## config.mk

```make
export PLATFORM = ihp-sg13g2
export DESIGN_NAME = fb_write_ctrl_flat
export DESIGN_NICKNAME = d
export VERILOG_FILES = /design/src/rtl/fb_write_ctrl_if.sv /design/src/rtl/fb_write_ctrl.sv /design/src/flat_wrapper.sv
export SDC_FILE = /design/constraint.sdc
export NUM_CORES = 1
export LEC_CHECK = 0
export BUFFER_PORTS_ARGS = -buffer_cell sg13g2_buf_2
export CAP_MARGIN = 20
export CORE_MARGIN = 22
export CORE_UTILIZATION = 40
export DETAILED_ROUTE_END_ITERATION = 16
export GPL_ROUTABILITY_DRIVEN = 0
export SYNTH_ARGS = -nofsm -noshare
export SYNTH_HDL_FRONTEND = slang
export SYNTH_SLANG_ARGS = --single-unit
```

## constraint.sdc

```tcl
create_clock -name clk_pixel -period 1.7 [get_ports clk_pixel]
set_input_delay 0.255 -clock clk_pixel [delete_from_list [all_inputs] [get_ports clk_pixel]]
set_output_delay 0.255 -clock clk_pixel [all_outputs]
set_load 0.02 [all_outputs]
```

## src/rtl/fb_write_ctrl_if.sv

```systemverilog
// Renderer-to-controller pixel handshake and controller-to-framebuffer write bus.
// The master side is the renderer, and the slave side is fb_write_ctrl.
interface fb_write_ctrl_if #(
    parameter int ADDR_WIDTH = 15,
    parameter int DATA_WIDTH = 12
);
    logic                  draw_valid;
    logic                  draw_ready;
    logic [ADDR_WIDTH-1:0] draw_addr;
    logic [DATA_WIDTH-1:0] draw_data;
    logic                  draw_last;
    logic                  wr_en;
    logic                  wr_buffer;
    logic [ADDR_WIDTH-1:0] wr_addr;
    logic [DATA_WIDTH-1:0] wr_data;

    modport master (
        output draw_valid, draw_addr, draw_data, draw_last,
        input  draw_ready, wr_en, wr_buffer, wr_addr, wr_data
    );

    modport slave (
        input  draw_valid, draw_addr, draw_data, draw_last,
        output draw_ready, wr_en, wr_buffer, wr_addr, wr_data
    );
endinterface

```

## src/rtl/fb_write_ctrl.sv

```systemverilog
// Double-buffered framebuffer write controller. Each frame has an optional clear pass
// and a pixel draw pass, then waits until the display swaps to the drawn buffer.
module fb_write_ctrl #(
    parameter int                           BUFFER_WIDTH      = 160,
    parameter int                           BUFFER_HEIGHT     = 120,
    parameter int                           BUFFER_DATA_WIDTH = 12,
    parameter int                           BUFFER_ADDR_WIDTH = $clog2(BUFFER_WIDTH*BUFFER_HEIGHT),
    parameter logic [BUFFER_DATA_WIDTH-1:0] CLEAR_COLOR       = BUFFER_DATA_WIDTH'(12'h000),
    parameter bit                           CLEAR_EN          = 1'b1
) (
    input  logic           clk_pixel,
    input  logic           rstn_pixel,
    input  logic           buffer_select,
    input  logic           frame_start,
    fb_write_ctrl_if.slave bus,
    output logic           busy,
    output logic           frame_done,
    output logic           tear_err,
    output logic           oob_err
);
    localparam int unsigned                  PIXEL_COUNT   = BUFFER_WIDTH * BUFFER_HEIGHT;
    localparam logic [BUFFER_ADDR_WIDTH:0]   PIXEL_COUNT_W = (BUFFER_ADDR_WIDTH+1)'(PIXEL_COUNT);
    localparam logic [BUFFER_ADDR_WIDTH-1:0] CLEAR_LAST    = BUFFER_ADDR_WIDTH'(PIXEL_COUNT - 1);

    typedef enum logic [1:0] {
        ST_IDLE      = 2'd0,
        ST_CLEAR     = 2'd1,
        ST_DRAW      = 2'd2,
        ST_WAIT_SWAP = 2'd3
    } state_t;

    state_t                       state_r, state_next_s;
    logic                         target_r, target_s;
    logic [BUFFER_ADDR_WIDTH-1:0] clear_cnt_r, clear_cnt_s;
    logic                         wr_en_r, wr_en_s;
    logic                         wr_buffer_r, wr_buffer_s;
    logic [BUFFER_ADDR_WIDTH-1:0] wr_addr_r, wr_addr_s;
    logic [BUFFER_DATA_WIDTH-1:0] wr_data_r, wr_data_s;
    logic                         draw_ready_r, draw_ready_s;
    logic                         busy_r, busy_s;
    logic                         frame_done_r, frame_done_s;
    logic                         tear_err_r, tear_err_s;
    logic                         oob_err_r, oob_err_s;

    logic accept_s;
    logic addr_oob_s;
    logic swapped_s;

    assign accept_s   = bus.draw_valid & draw_ready_r;
    assign addr_oob_s = {1'b0, bus.draw_addr} >= PIXEL_COUNT_W;
    assign swapped_s  = buffer_select != target_r;

    // State register
    always_ff @(posedge clk_pixel or negedge rstn_pixel) begin
        if (!rstn_pixel) begin
            state_r <= ST_IDLE;
        end else begin
            state_r <= state_next_s;
        end
    end

    // Next-state decode
    always_comb begin
        state_next_s = state_r;
        case (state_r)
            ST_IDLE: begin
                if (frame_start) begin
                    state_next_s = CLEAR_EN ? ST_CLEAR : ST_DRAW;
                end else begin
                    state_next_s = ST_IDLE;
                end
            end
            ST_CLEAR: begin
                if (clear_cnt_r == CLEAR_LAST) begin
                    state_next_s = ST_DRAW;
                end else begin
                    state_next_s = ST_CLEAR;
                end
            end
            ST_DRAW: begin
                if (accept_s && bus.draw_last) begin
                    state_next_s = ST_WAIT_SWAP;
                end else begin
                    state_next_s = ST_DRAW;
                end
            end
            ST_WAIT_SWAP: begin
                if (swapped_s) begin
                    state_next_s = ST_IDLE;
                end else begin
                    state_next_s = ST_WAIT_SWAP;
                end
            end
            default: state_next_s = ST_IDLE;
        endcase
    end

    // Output and datapath decode. Writes are staged here, so they appear on the
    // registered outputs in the cycle that follows the deciding edge.
    always_comb begin
        target_s     = target_r;
        clear_cnt_s  = clear_cnt_r;
        wr_en_s      = 1'b0;
        wr_buffer_s  = wr_buffer_r;
        wr_addr_s    = wr_addr_r;
        wr_data_s    = wr_data_r;
        frame_done_s = 1'b0;
        tear_err_s   = tear_err_r;
        oob_err_s    = oob_err_r;
        draw_ready_s = state_next_s == ST_DRAW;
        busy_s       = state_next_s != ST_IDLE;
        case (state_r)
            ST_IDLE: begin
                if (frame_start) begin
                    target_s    = buffer_select;
                    tear_err_s  = 1'b0;
                    oob_err_s   = 1'b0;
                    clear_cnt_s = '0;
                    if (CLEAR_EN) begin
                        wr_en_s     = 1'b1;
                        wr_buffer_s = buffer_select;
                        wr_addr_s   = '0;
                        wr_data_s   = CLEAR_COLOR;
                    end else begin
                        wr_en_s = 1'b0;
                    end
                end else begin
                    target_s = target_r;
                end
            end
            ST_CLEAR: begin
                tear_err_s = tear_err_r | swapped_s;
                if (clear_cnt_r != CLEAR_LAST) begin
                    clear_cnt_s = clear_cnt_r + BUFFER_ADDR_WIDTH'(1);
                    wr_en_s     = 1'b1;
                    wr_buffer_s = target_r;
                    wr_addr_s   = clear_cnt_r + BUFFER_ADDR_WIDTH'(1);
                    wr_data_s   = CLEAR_COLOR;
                end else begin
                    clear_cnt_s = clear_cnt_r;
                end
            end
            ST_DRAW: begin
                tear_err_s = tear_err_r | swapped_s;
                if (accept_s && addr_oob_s) begin
                    oob_err_s = 1'b1;
                end else if (accept_s) begin
                    wr_en_s     = 1'b1;
                    wr_buffer_s = target_r;
                    wr_addr_s   = bus.draw_addr;
                    wr_data_s   = bus.draw_data;
                end else begin
                    wr_en_s = 1'b0;
                end
            end
            ST_WAIT_SWAP: begin
                frame_done_s = swapped_s;
            end
            default: begin
                wr_en_s = 1'b0;
            end
        endcase
    end

    // Registered datapath and outputs
    always_ff @(posedge clk_pixel or negedge rstn_pixel) begin
        if (!rstn_pixel) begin
            target_r     <= 1'b0;
            clear_cnt_r  <= '0;
            wr_en_r      <= 1'b0;
            wr_buffer_r  <= 1'b0;
            wr_addr_r    <= '0;
            wr_data_r    <= '0;
            draw_ready_r <= 1'b0;
            busy_r       <= 1'b0;
            frame_done_r <= 1'b0;
            tear_err_r   <= 1'b0;
            oob_err_r    <= 1'b0;
        end else begin
            target_r     <= target_s;
            clear_cnt_r  <= clear_cnt_s;
            wr_en_r      <= wr_en_s;
            wr_buffer_r  <= wr_buffer_s;
            wr_addr_r    <= wr_addr_s;
            wr_data_r    <= wr_data_s;
            draw_ready_r <= draw_ready_s;
            busy_r       <= busy_s;
            frame_done_r <= frame_done_s;
            tear_err_r   <= tear_err_s;
            oob_err_r    <= oob_err_s;
        end
    end

    assign bus.draw_ready = draw_ready_r;
    assign bus.wr_en      = wr_en_r;
    assign bus.wr_buffer  = wr_buffer_r;
    assign bus.wr_addr    = wr_addr_r;
    assign bus.wr_data    = wr_data_r;
    assign busy           = busy_r;
    assign frame_done     = frame_done_r;
    assign tear_err       = tear_err_r;
    assign oob_err        = oob_err_r;
endmodule
```

## src/flat_wrapper.sv

```systemverilog
// flat-port wrapper written by rule: the top's interface ports become plain ports
module fb_write_ctrl_flat 
#(
    parameter int                           BUFFER_WIDTH      = 160,
    parameter int                           BUFFER_HEIGHT     = 120,
    parameter int                           BUFFER_DATA_WIDTH = 12,
    parameter int                           BUFFER_ADDR_WIDTH = $clog2(BUFFER_WIDTH*BUFFER_HEIGHT),
    parameter logic [BUFFER_DATA_WIDTH-1:0] CLEAR_COLOR       = BUFFER_DATA_WIDTH'(12'h000),
    parameter bit                           CLEAR_EN          = 1'b1
)
  (clk_pixel, rstn_pixel, buffer_select, frame_start, busy, frame_done, tear_err, oob_err, bus_draw_valid, bus_draw_addr, bus_draw_data, bus_draw_last, bus_draw_ready, bus_wr_en, bus_wr_buffer, bus_wr_addr, bus_wr_data);
  fb_write_ctrl_if bus_i ();
  input  logic clk_pixel;
  input  logic rstn_pixel;
  input  logic buffer_select;
  input  logic frame_start;
  output logic busy;
  output logic frame_done;
  output logic tear_err;
  output logic oob_err;
  input wire logic [$bits(bus_i.draw_valid)-1:0] bus_draw_valid;
  input wire logic [$bits(bus_i.draw_addr)-1:0] bus_draw_addr;
  input wire logic [$bits(bus_i.draw_data)-1:0] bus_draw_data;
  input wire logic [$bits(bus_i.draw_last)-1:0] bus_draw_last;
  output wire logic [$bits(bus_i.draw_ready)-1:0] bus_draw_ready;
  output wire logic [$bits(bus_i.wr_en)-1:0] bus_wr_en;
  output wire logic [$bits(bus_i.wr_buffer)-1:0] bus_wr_buffer;
  output wire logic [$bits(bus_i.wr_addr)-1:0] bus_wr_addr;
  output wire logic [$bits(bus_i.wr_data)-1:0] bus_wr_data;
  assign bus_i.draw_valid = bus_draw_valid;
  assign bus_i.draw_addr = bus_draw_addr;
  assign bus_i.draw_data = bus_draw_data;
  assign bus_i.draw_last = bus_draw_last;
  assign bus_draw_ready = bus_i.draw_ready;
  assign bus_wr_en = bus_i.wr_en;
  assign bus_wr_buffer = bus_i.wr_buffer;
  assign bus_wr_addr = bus_i.wr_addr;
  assign bus_wr_data = bus_i.wr_data;
  fb_write_ctrl #(.BUFFER_WIDTH(BUFFER_WIDTH), .BUFFER_HEIGHT(BUFFER_HEIGHT), .BUFFER_DATA_WIDTH(BUFFER_DATA_WIDTH), .BUFFER_ADDR_WIDTH(BUFFER_ADDR_WIDTH), .CLEAR_COLOR(CLEAR_COLOR), .CLEAR_EN(CLEAR_EN)) u_core (.clk_pixel(clk_pixel), .rstn_pixel(rstn_pixel), .buffer_select(buffer_select), .frame_start(frame_start), .bus(bus_i), .busy(busy), .frame_done(frame_done), .tear_err(tear_err), .oob_err(oob_err));
endmodule
```

* Word level (Yosys, flattened, before mapping)
Index checks and enable logic that the tools add are counted.
** Storage, ports and cells
- Output and inout bits :: 34
- Bits in read-only memories :: 0
- Memories :: 0
- Bits of input ports :: 33
- Latch bits :: 0
- Bits in writable memories :: 0
- Word-level logic and storage cells :: 73
- Flip-flop bits (word level) :: 52
** Cells by class
- Multiply operators :: 0
- Reduce and logical (&&, ||, !) cells :: 14
- $lt $le $gt $ge :: 1
- Add/sub/neg operators :: 1
- Divide/modulo/power cells :: 0
- Eq/ne operators :: 12
- Multiplexer cells :: 31
- Bitwise operators :: 2
- Shift operators :: 0
** Operator list (count)
- $mux 15 :: 4
- $mux 12 :: 4
- $pmux 15 s3 :: 1
- $pmux 12 s3 :: 1
- $pmux 15 s2 :: 1
- $add 15x1->15 const B :: 1
- $eq 15x15->1 const B :: 1
- $ge 15x15->1 const B :: 1
- $ne 15x15->1 const B :: 1
- $mux 1 :: 13
- $pmux 2 s4 :: 1
- $reduce_bool 2->1 :: 4
- $eq 2x2->1 const B :: 3
- $ne 2x1->1 const B :: 3
- $pmux 1 s3 :: 2
- $reduce_and 3->1 :: 2
- $reduce_and 5->1 :: 1
- $mux 2 :: 2
- $ne 2x2->1 const B :: 2
- $pmux 1 s2 :: 2
- $reduce_and 2->1 :: 2
- $reduce_bool 3->1 :: 1
- $eq 2x1->1 const B :: 1
- $logic_and 1x1->1 :: 2
- other kinds (5) :: 5

* Depth between registers and ports, before layout
Gate-level depths: netlist (run 1).
- Depth after elaboration :: 5
- Mapped depth :: 9
- Mapped depth without buffers :: 5

* Worst setup path before layout (run 1)
OpenSTA, ideal clock, no wires.
- Path type :: register to register
- Start :: register u_core.clear_cnt_r[6]
- End :: register u_core.wr_addr_r[1] (netlist: u_core.bus.wr_addr[1])
- Slack :: 0.377 ns
- Path buffers :: 3
- Setup time :: 0.118 ns
- Period minus slack after synthesis :: 1.323 ns
- Stages on the path, launching flop included :: 9
- Arrival time :: 1.205 ns
- Cells stage by stage :: dfrbpq_1 nand4_1 or4_1 o21ai_1 buf_2 nand2b_2 buf_8 buf_8 mux2_1
** Between the ends
- Longest elaborated chain between the ends :: 3
** Ends and longest elaborated chain
- start, declared :: RTL line fb_write_ctrl.sv:34 : logic [BUFFER_ADDR_WIDTH-1:0] clear_cnt_r, clear_cnt_s;
- start signal, assigned :: RTL line fb_write_ctrl.sv:181 : clear_cnt_r <= clear_cnt_s;
- $ne 15x15->1 :: RTL line fb_write_ctrl.sv:133 : if (clear_cnt_r != CLEAR_LAST) begin
- $ne 2x1->1 (no source line)
- $reduce_and 5->1 (no source line)
- end signal, assigned :: RTL line fb_write_ctrl.sv:184 : wr_addr_r <= wr_addr_s;
- end, declared :: RTL line fb_write_ctrl.sv:37 : logic [BUFFER_ADDR_WIDTH-1:0] wr_addr_r, wr_addr_s;
No other way between the ends.
A chain may end at the register's enable or synchronous reset.

* Final worst setup path (run 1)
- Start :: register u_core.clear_cnt_r[6]
- End :: register u_core.wr_data_r[0] (netlist: u_core.bus.wr_data[0])
** Between the ends
- Longest elaborated chain between the ends :: 3
** Ends and longest elaborated chain
- $ne 15x15->1 :: RTL line fb_write_ctrl.sv:133
- $ne 2x1->1 (no source line)
- $reduce_and 5->1 (no source line)
- end signal, assigned :: RTL line fb_write_ctrl.sv:185 : wr_data_r <= wr_data_s;
- end, declared :: RTL line fb_write_ctrl.sv:38 : logic [BUFFER_DATA_WIDTH-1:0] wr_data_r, wr_data_s;
No other way between the ends.

==> results.txt, run 1 <==
status = finished, final reports clean
IO Count = 67
Critical Path Max Stage Delay = 300 ps
Clock Latency Late Sink = 240 ps
Inserted Diodes = 0
total clock sinks = 52
clock-pin slew on the worst setup and hold paths = 50 ps
initial core utilization = 40.6%
CTS buffer count = 9
Total Nets Final = 397
Final Core Density = 47.6%
CTS Buffer Depth = 2
Largest delay share family, worst path = simple AND/OR/NAND/NOR gates
Area growth, synth to finish = 17.3%
hold slack = 233 ps
RSZ-0062 raised after global routing = no
Worst Path Arrival = 1740 ps
H-tree depth = 3
layout cell share with drive strength beyond 1 = 21.6%
Crit-path slowest cell = or4_1
number of buffer and inverter stages on the critical path = 1
Placement Rows = 29
Syn Nets = 301
Leak = 424 nW
die area = 0.0240 sq mm
Setup crit end kind = flip-flop
die width = 155 um
compound-cell area share of the yosys netlist = 11.0%
final wirelength = 9.99 mm
worst slew pin tran = 334 ps
Worst Setup Start Kind = flip-flop
post-cts resize count = 0
area share of and/or/nand/nor cells after synthesis = 17.3%
Tcrit/Tclk final = 95.1%
first-pass GRT wire length = 15.6 mm
tap cells = 0
Tot GR Track Use = 5.82%
Final setup viols = 0
most frequent cells in the layout = buf_2, dfrbpq_1, o21ai_1
Initial DRT Pass Iterations = 4
Iter 0 DRT Violations = 101
Metal3 wire length = 4.33 mm
postcts setup bufs = 0
setup TNS = 0 ps
mux cell area share after synthesis = 11.8%
Max-cap violations = 0
FMAX = 618 MHz
top_reg_cell synth = dfrbpq_1
Cells after Synth = 268
Slew HR = 86.7%
final hold vios = 0
minimum clock period after layout = 1620 ps
cells along the critical path = nand4_1, or4_1, o21ai_1, nand2b_2, buf_1, mux2_1
via count = 2202
total gr overflow = 0
length of routed Metal4 wiring = 135 um
Max Slew Vio Count = 0
IO buf count = 66
Power per Cell Area = 365 mW/mm^2
Syn Area/Cell = 18.3 sq um
worst min-delay path class = in2reg
max-fanout violation count = 0
Yosys warning count = 1
DRC viols = 0
Setup CP Type = reg2reg
core area = 0.0121 sq mm
Max VDD drop = 4650 uV
Layout Skew = 6.52 ps
vias in the first global route = 2373
XOR/XNOR share of the synthesized area = 4.14%
CTS root buf = buf_4
area of the mapped netlist = 0.00491 sq mm
largest family of logic cells by synthesized area = simple AND/OR/NAND/NOR gates
wire per inst = 27.3 um
Netlist cell types = 28
Setup Slack @ Placement = 50.8 ps
sequential share of the synthesized area = 51.9%
Required @ worst endpoint = 1820 ps
CP max FO = 8
synthesized flop and latch total = 52
CTS tree = done
CTS hold repair buffers = 0
initial antenna violation count = 0
pin count of the biggest net entering global routing = 9
Metal2 wire length = 5.53 mm
hpwl dp = 8.02 mm
Die Height = 155 um
commonest non-fill, non-tap cell in the layout = buf_2
final worst-path setup slack = 83.2 ps
Vias per Instance = 6.02
final antenna-violating net count = 0
==> cells by family (layout without fill, tap and decap cells) <==
logic type                after synthesis  after routing
buffers and inverters                  21            119
DFF                                    52             52
AOI/OAI and AO/OA                      54             54
muxes                                  32             32
and+or+nand+nor                        95             95
xor gates and xnor gates               14             14
==> per-stage QoR <==
step	cell area, sq um	std cells	total power [mW]
2_1_floorplan	4910	268	1.60
3_5_place_dp	5600	353	1.65
4_1_cts	5750	366	2.12
3_3_place_gp	5600	353	1.65
5_1_grt	5760	366	2.17
6_report	5760	366	2.10
==> area by class of cell <==
class / count / area (sq um)
Sequential cell: 52 / 2550
Multi-Input combinational cell: 195 / 2170
Fill cell: 729 / 6350
Inverter: 6 / 32.7
Clock buffer: 9 / 131
Clock inverter: 4 / 21.8
Timing Repair Buffer: 100 / 851
==> routing by layer <==
metal | track usage (%) | share of wire, %
Metal4 | 0.0193 | 1.4
Metal5 | 0 | 0
Metal3 | 8.89 | 43
Metal2 | 15.1 | 55
==> cells in the mapped netlist, types with 8 or more instances <==
library cell / instances / area (sq um)
xor2_1: 8 / 116
a21o_1: 13 / 165
nand3_1: 8 / 72.6
nor2_1: 12 / 87.1
and2_1: 20 / 181
buf_1: 8 / 58.1
nand2_1: 20 / 145
o21ai_1: 36 / 327
nand4_1: 9 / 98.0
dfrbpq_1: 52 / 2550
mux2_1: 32 / 581
==> state kept, by name, summed over array words and instances (netlist names) <==
| register | cells |
|---|---|
| u_core.frame_done | 1 |
| u_core.bus.wr_data | 12 |
| u_core.oob_err | 1 |
| u_core.target_r | 1 |
| u_core.tear_err | 1 |
| u_core.clear_cnt_r | 15 |
| u_core.bus.wr_addr | 15 |
| u_core.state_r | 2 |
| u_core.bus.wr_en | 1 |
| u_core.bus.wr_buffer | 1 |
| u_core.bus.draw_ready | 1 |
| u_core.busy | 1 |
==> worst paths after layout <==
path | slack, ps | depth (start not counted) | from | endpoint
setup / recovery | 80 | 6 | u_core.clear_cnt_r[6] | u_core.bus.wr_data[0]
hold / removal | 230 | 2 | buffer_select | u_core.target_r
setup reg to reg | 80 | 6 | u_core.clear_cnt_r[6] | u_core.bus.wr_data[0]
hold reg to reg | 320 | 1 | u_core.oob_err | u_core.oob_err
max in group asynchronous | 970 | 3 | rstn_pixel | u_core.bus.wr_data[5]
min in group asynchronous | 270 | 1 | rstn_pixel | u_core.clear_cnt_r[1]
==> power by group <==
part           internal [mW]  switching, mW  total, mW
Combinational         0.0244         0.0286     0.0530
Sequential              1.58              0       1.58
Clock                  0.202          0.265      0.468
No activity file was read; power rests on OpenSTA's default activity.
==> run 2, diff against run 1 <==
Settings changed: CTS_BUF_LIST set to sg13g2_buf_8, SKIP_CTS_REPAIR_TIMING set to 1.
==> results.txt, run 2 (synthesis gave the netlist of run 1 again) <==
die width = 155 um
minimum clock period after layout = 1600 ps
commonest non-fill, non-tap cell in the layout = buf_2
status = finished, final reports clean
Required @ worst endpoint = 1760 ps
FMAX = 624 MHz
Leak = 422 nW
Crit-path slowest cell = or4_1
final hold vios = 0
Setup crit end kind = flip-flop
worst min-delay path class = in2reg
initial antenna violation count = 0
Power per Cell Area = 401 mW/mm^2
Metal2 wire length = 5.61 mm
CP max FO = 8
total gr overflow = 0
CTS root buf = buf_8
cells along the critical path = nand4_1, or4_1, o21ai_1, buf_2, buf_1, a21o_1, a21o_1
Vias per Instance = 6.04
total power = 2.34 mW
CTS buffer count = 9
first-pass GRT wire length = 15.6 mm
Top Metal Used = Metal4
clock-pin slew on the worst setup and hold paths = 30 ps
Max VDD drop = 5020 uV
Inserted Diodes = 0
total clock sinks = 52
setup TNS = 0 ps
worst slew pin tran = 340 ps
tap cells = 0
final wirelength = 10.0 mm
CTS Buffer Depth = 2
Tcrit/Tclk final = 94.3%
most frequent cells in the layout = buf_2, dfrbpq_1, o21ai_1
Worst Path Arrival = 1660 ps
H-tree depth = 3
Critical Path Max Stage Delay = 300 ps
via count = 2210
pin count of the biggest net entering global routing = 9
wire per inst = 27.4 um
Cells after DPL = 353
most frequent CP cell = a21o_1
hpwl dp = 8.02 mm
max-fanout violation count = 0
Total Nets Final = 397
initial core utilization = 40.6%
IO buf count = 66
Worst Setup Start Kind = flip-flop
Metal3 wire length = 4.31 mm
final antenna-violating net count = 0
CTS tree = done
Setup CP Type = reg2reg
Area growth, synth to finish = 18.9%
IO Count = 67
Placement Rows = 29
Tot GR Track Use = 5.85%
Layout Skew = 3.58 ps
Slew HR = 86.4%
Clock Latency Late Sink = 180 ps
vias in the first global route = 2379
Iter 0 DRT Violations = 100
Final setup viols = 0
core area = 0.0121 sq mm
layout cell share with drive strength beyond 1 = 21.6%
Max-cap violations = 0
RSZ-0062 raised after global routing = no
Max Slew Vio Count = 0
Die Height = 155 um
DRC viols = 0
length of routed Metal4 wiring = 101 um
die area = 0.0240 sq mm
Final Non-Filler Cells = 366
Initial DRT Pass Iterations = 4
==> run 2: area by class of cell <==
cell class / count / area [sq um]
fillers: 724 / 6270
flip-flops and latches: 52 / 2550
multi-input cells: 195 / 2170
repair buffers: 100 / 851
clock buffers: 9 / 212
inverters: 6 / 32.7
clock inverters: 4 / 21.8
==> run 2: through the flow <==
step | util, % | setup slack (ps) | hold WS [ps] | instance area, sq um
floorplan | - | 377 | 306 | 4910
global placement | 46.3 | 144 | 307 | 5600
detailed placement | 46.3 | 50.8 | 309 | 5600
CTS | 48.2 | 40.3 | 280 | 5840
global route | 48.2 | 9.68 | 278 | 5840
finish | 48.2 | 96.9 | 293 | 5840
==> run 2: critical path: cells and delay by family (launching register included) <==
family	cells	cell delay (ps)
AO/OA/AOI/OAI	3	370
buffers and inverters	2	360
AND/OR/NAND/NOR	2	500
flip-flops	1	250
==> run 2: metal layers <==
metal / track usage [%] / up-vias
Metal1: - / 1172
Metal2: 15.5 / 1012
Metal3: 8.76 / 26
Metal4: 0.0193 / 0
Metal5: 0 / -
==> run 2: where the power goes <==
group	total, mW	internal [mW]	switching [mW]
registers	1.58	1.58	0
logic	0.0528	0.0244	0.0284
clock network	0.702	0.397	0.305
==> run 2: worst paths after layout <==
check	start	endpoint	slack (ps)	depth (start not counted)
worst max-delay path	u_core.clear_cnt_r[6]	u_core.clear_cnt_r[5]	100	7
worst min-delay path	buffer_select	u_core.target_r	290	2
worst max register to register	u_core.clear_cnt_r[6]	u_core.clear_cnt_r[5]	100	7
worst min register to register	u_core.oob_err	u_core.oob_err	310	1
max in group asynchronous	rstn_pixel	u_core.bus.wr_data[1]	910	3
min in group asynchronous	rstn_pixel	u_core.clear_cnt_r[1]	330	1
==> run 3, diff against run 2 <==
==> constraint.sdc (replaced) <==
create_clock -name clk_pixel -period 1.7 [get_ports clk_pixel]
set_input_delay 0.085 -clock clk_pixel [delete_from_list [all_inputs] [get_ports clk_pixel]]
set_output_delay 0.085 -clock clk_pixel [all_outputs]
set_load 0.02 [all_outputs]
==> results.txt, run 3 (synthesis gave the netlist of run 1 again) <==
status = finished, final reports clean
Worst Path Arrival = 1670 ps
reg-to-reg startpoint = u_core.clear_cnt_r[6]
Final Non-Filler Cells = 366
IO buf count = 66
vias in the first global route = 2298
Area growth, synth to finish = 18.9%
CTS buffer count = 9
hpwl dp = 7.92 mm
Max VDD drop = 4820 uV
Setup crit end kind = flip-flop
final worst-path setup slack = 85.6 ps
Slew HR = 87.0%
final hold vios = 0
grt peak-use layer = Metal2
total power = 2.33 mW
total clock sinks = 52
Die Height = 155 um
tap cells = 0
Final setup viols = 0
Power per Cell Area = 400 mW/mm^2
Tot GR Track Use = 5.85%
Min-Delay Startpoint = buffer_select
core area = 0.0121 sq mm
initial core utilization = 40.6%
Total Nets Final = 397
Final Instance Area = 0.00584 sq mm
reg2reg setup slack = 90 ps
FMAX = 619 MHz
pin count of the biggest net entering global routing = 9
final antenna-violating net count = 0
Max Slew Vio Count = 0
wire per inst = 27.1 um
total gr overflow = 0
DRC viols = 0
Worst Setup Start Kind = flip-flop
Max-cap violations = 0
Register-to-Register Path Depth = 6
via count = 2207
worst slew pin tran = 327 ps
first-pass GRT wire length = 15.5 mm
Iter 0 DRT Violations = 72
Metal4 Use GR = 0%
GR Util Metal3 = 8.81%
worst min-delay path class = in2reg
GR Util Metal2 = 15.4%
Tcrit/Tclk final = 95.0%
Clock Latency Late Sink = 180 ps
Placement Rows = 29
CTS Buffer Depth = 2
most frequent cells in the layout = buf_2, dfrbpq_1, o21ai_1
Initial DRT Pass Iterations = 4
Vias per Instance = 6.03
Cells after DPL = 353
CTS root buf = buf_8
Worst Hold Endpoint = u_core.target_r
Required @ worst endpoint = 1760 ps
commonest non-fill, non-tap cell in the layout = buf_2
DP Area = 0.00560 sq mm
initial antenna violation count = 0
IO Count = 67
Setup Slack @ Placement = 62.9 ps
Leak = 424 nW
CP max FO = 8
die width = 155 um
CTS tree = done
hold depth = 2
H-tree depth = 3
RR Endpoint = u_core.bus.wr_data[10]
layout cell share with drive strength beyond 1 = 21.6%
Setup CP Type = reg2reg
minimum clock period after layout = 1610 ps
Inserted Diodes = 0
clock-pin slew on the worst setup and hold paths = 30 ps
max-fanout violation count = 0
final wirelength = 9.93 mm
die area = 0.0240 sq mm
Layout Skew = 3.89 ps
==> run 3: cell counts in the layout (fill, tap and decap cells not counted) <==
Identical to the previous run, type by type.
==> run 3: how the worst max path moves through the flow <==
| stage | cells after the start | slack [ps] | startpoint | endpoint |
|---|---|---|---|---|
| after floorplan | 8 | 380 | u_core.clear_cnt_r[6] | u_core.bus.wr_addr[1] |
| after global placement | 7 | 140 | u_core.clear_cnt_r[6] | u_core.clear_cnt_r[5] |
| after detailed placement | 7 | 60 | u_core.clear_cnt_r[6] | u_core.clear_cnt_r[7] |
| after CTS | 7 | 50 | u_core.clear_cnt_r[6] | u_core.clear_cnt_r[7] |
| after global routing | 6 | -0.3 | u_core.clear_cnt_r[6] | u_core.bus.wr_addr[0] |
| final | 6 | 90 | u_core.clear_cnt_r[6] | u_core.bus.wr_data[10] |
==> run 3: through the flow <==
stage               hold WS (ps)  setup TNS [ps]  util (%)
floorplan                    182               0         -
global placement             300               0      46.3
detailed placement           309               0      46.3
CTS                          110               0      48.2
global route                 107          -0.318      48.2
finish                       121               0      48.2
==> run 3: metal layers <==
layer   vias to the layer above  wire length [um]  part of all wire (%)
Metal1                     1175                 -                     -
Metal2                     1009              5460                    55
Metal4                        0               141                   1.4
Metal5                        -                 0                     0
Metal3                       23              4330                    44
==> run 3: area by class of cell <==
cell class	count	area, sq um
clock buffer	9	212
clock inverter	4	21.8
fill	705	6270
inverter	6	32.7
multi-input combinational	195	2170
sequential	52	2550
timing repair buffer	100	851
==> run 3: critical path, cell delays in order (launching register included) <==
cell and delay, ps:
dfrbpq_1 260, nand4_1 210, or4_1 300, o21ai_1 170, nand2b_2 190, buf_1 200, mux2_1 170
==> run 3: power breakdown <==
part / switching [mW] / internal, mW / total (mW)
clock network: 0.300 / 0.397 / 0.697
registers: 0 / 1.59 / 1.59
logic: 0.0280 / 0.0239 / 0.0519
total: 0.328 / 2.01 / 2.33
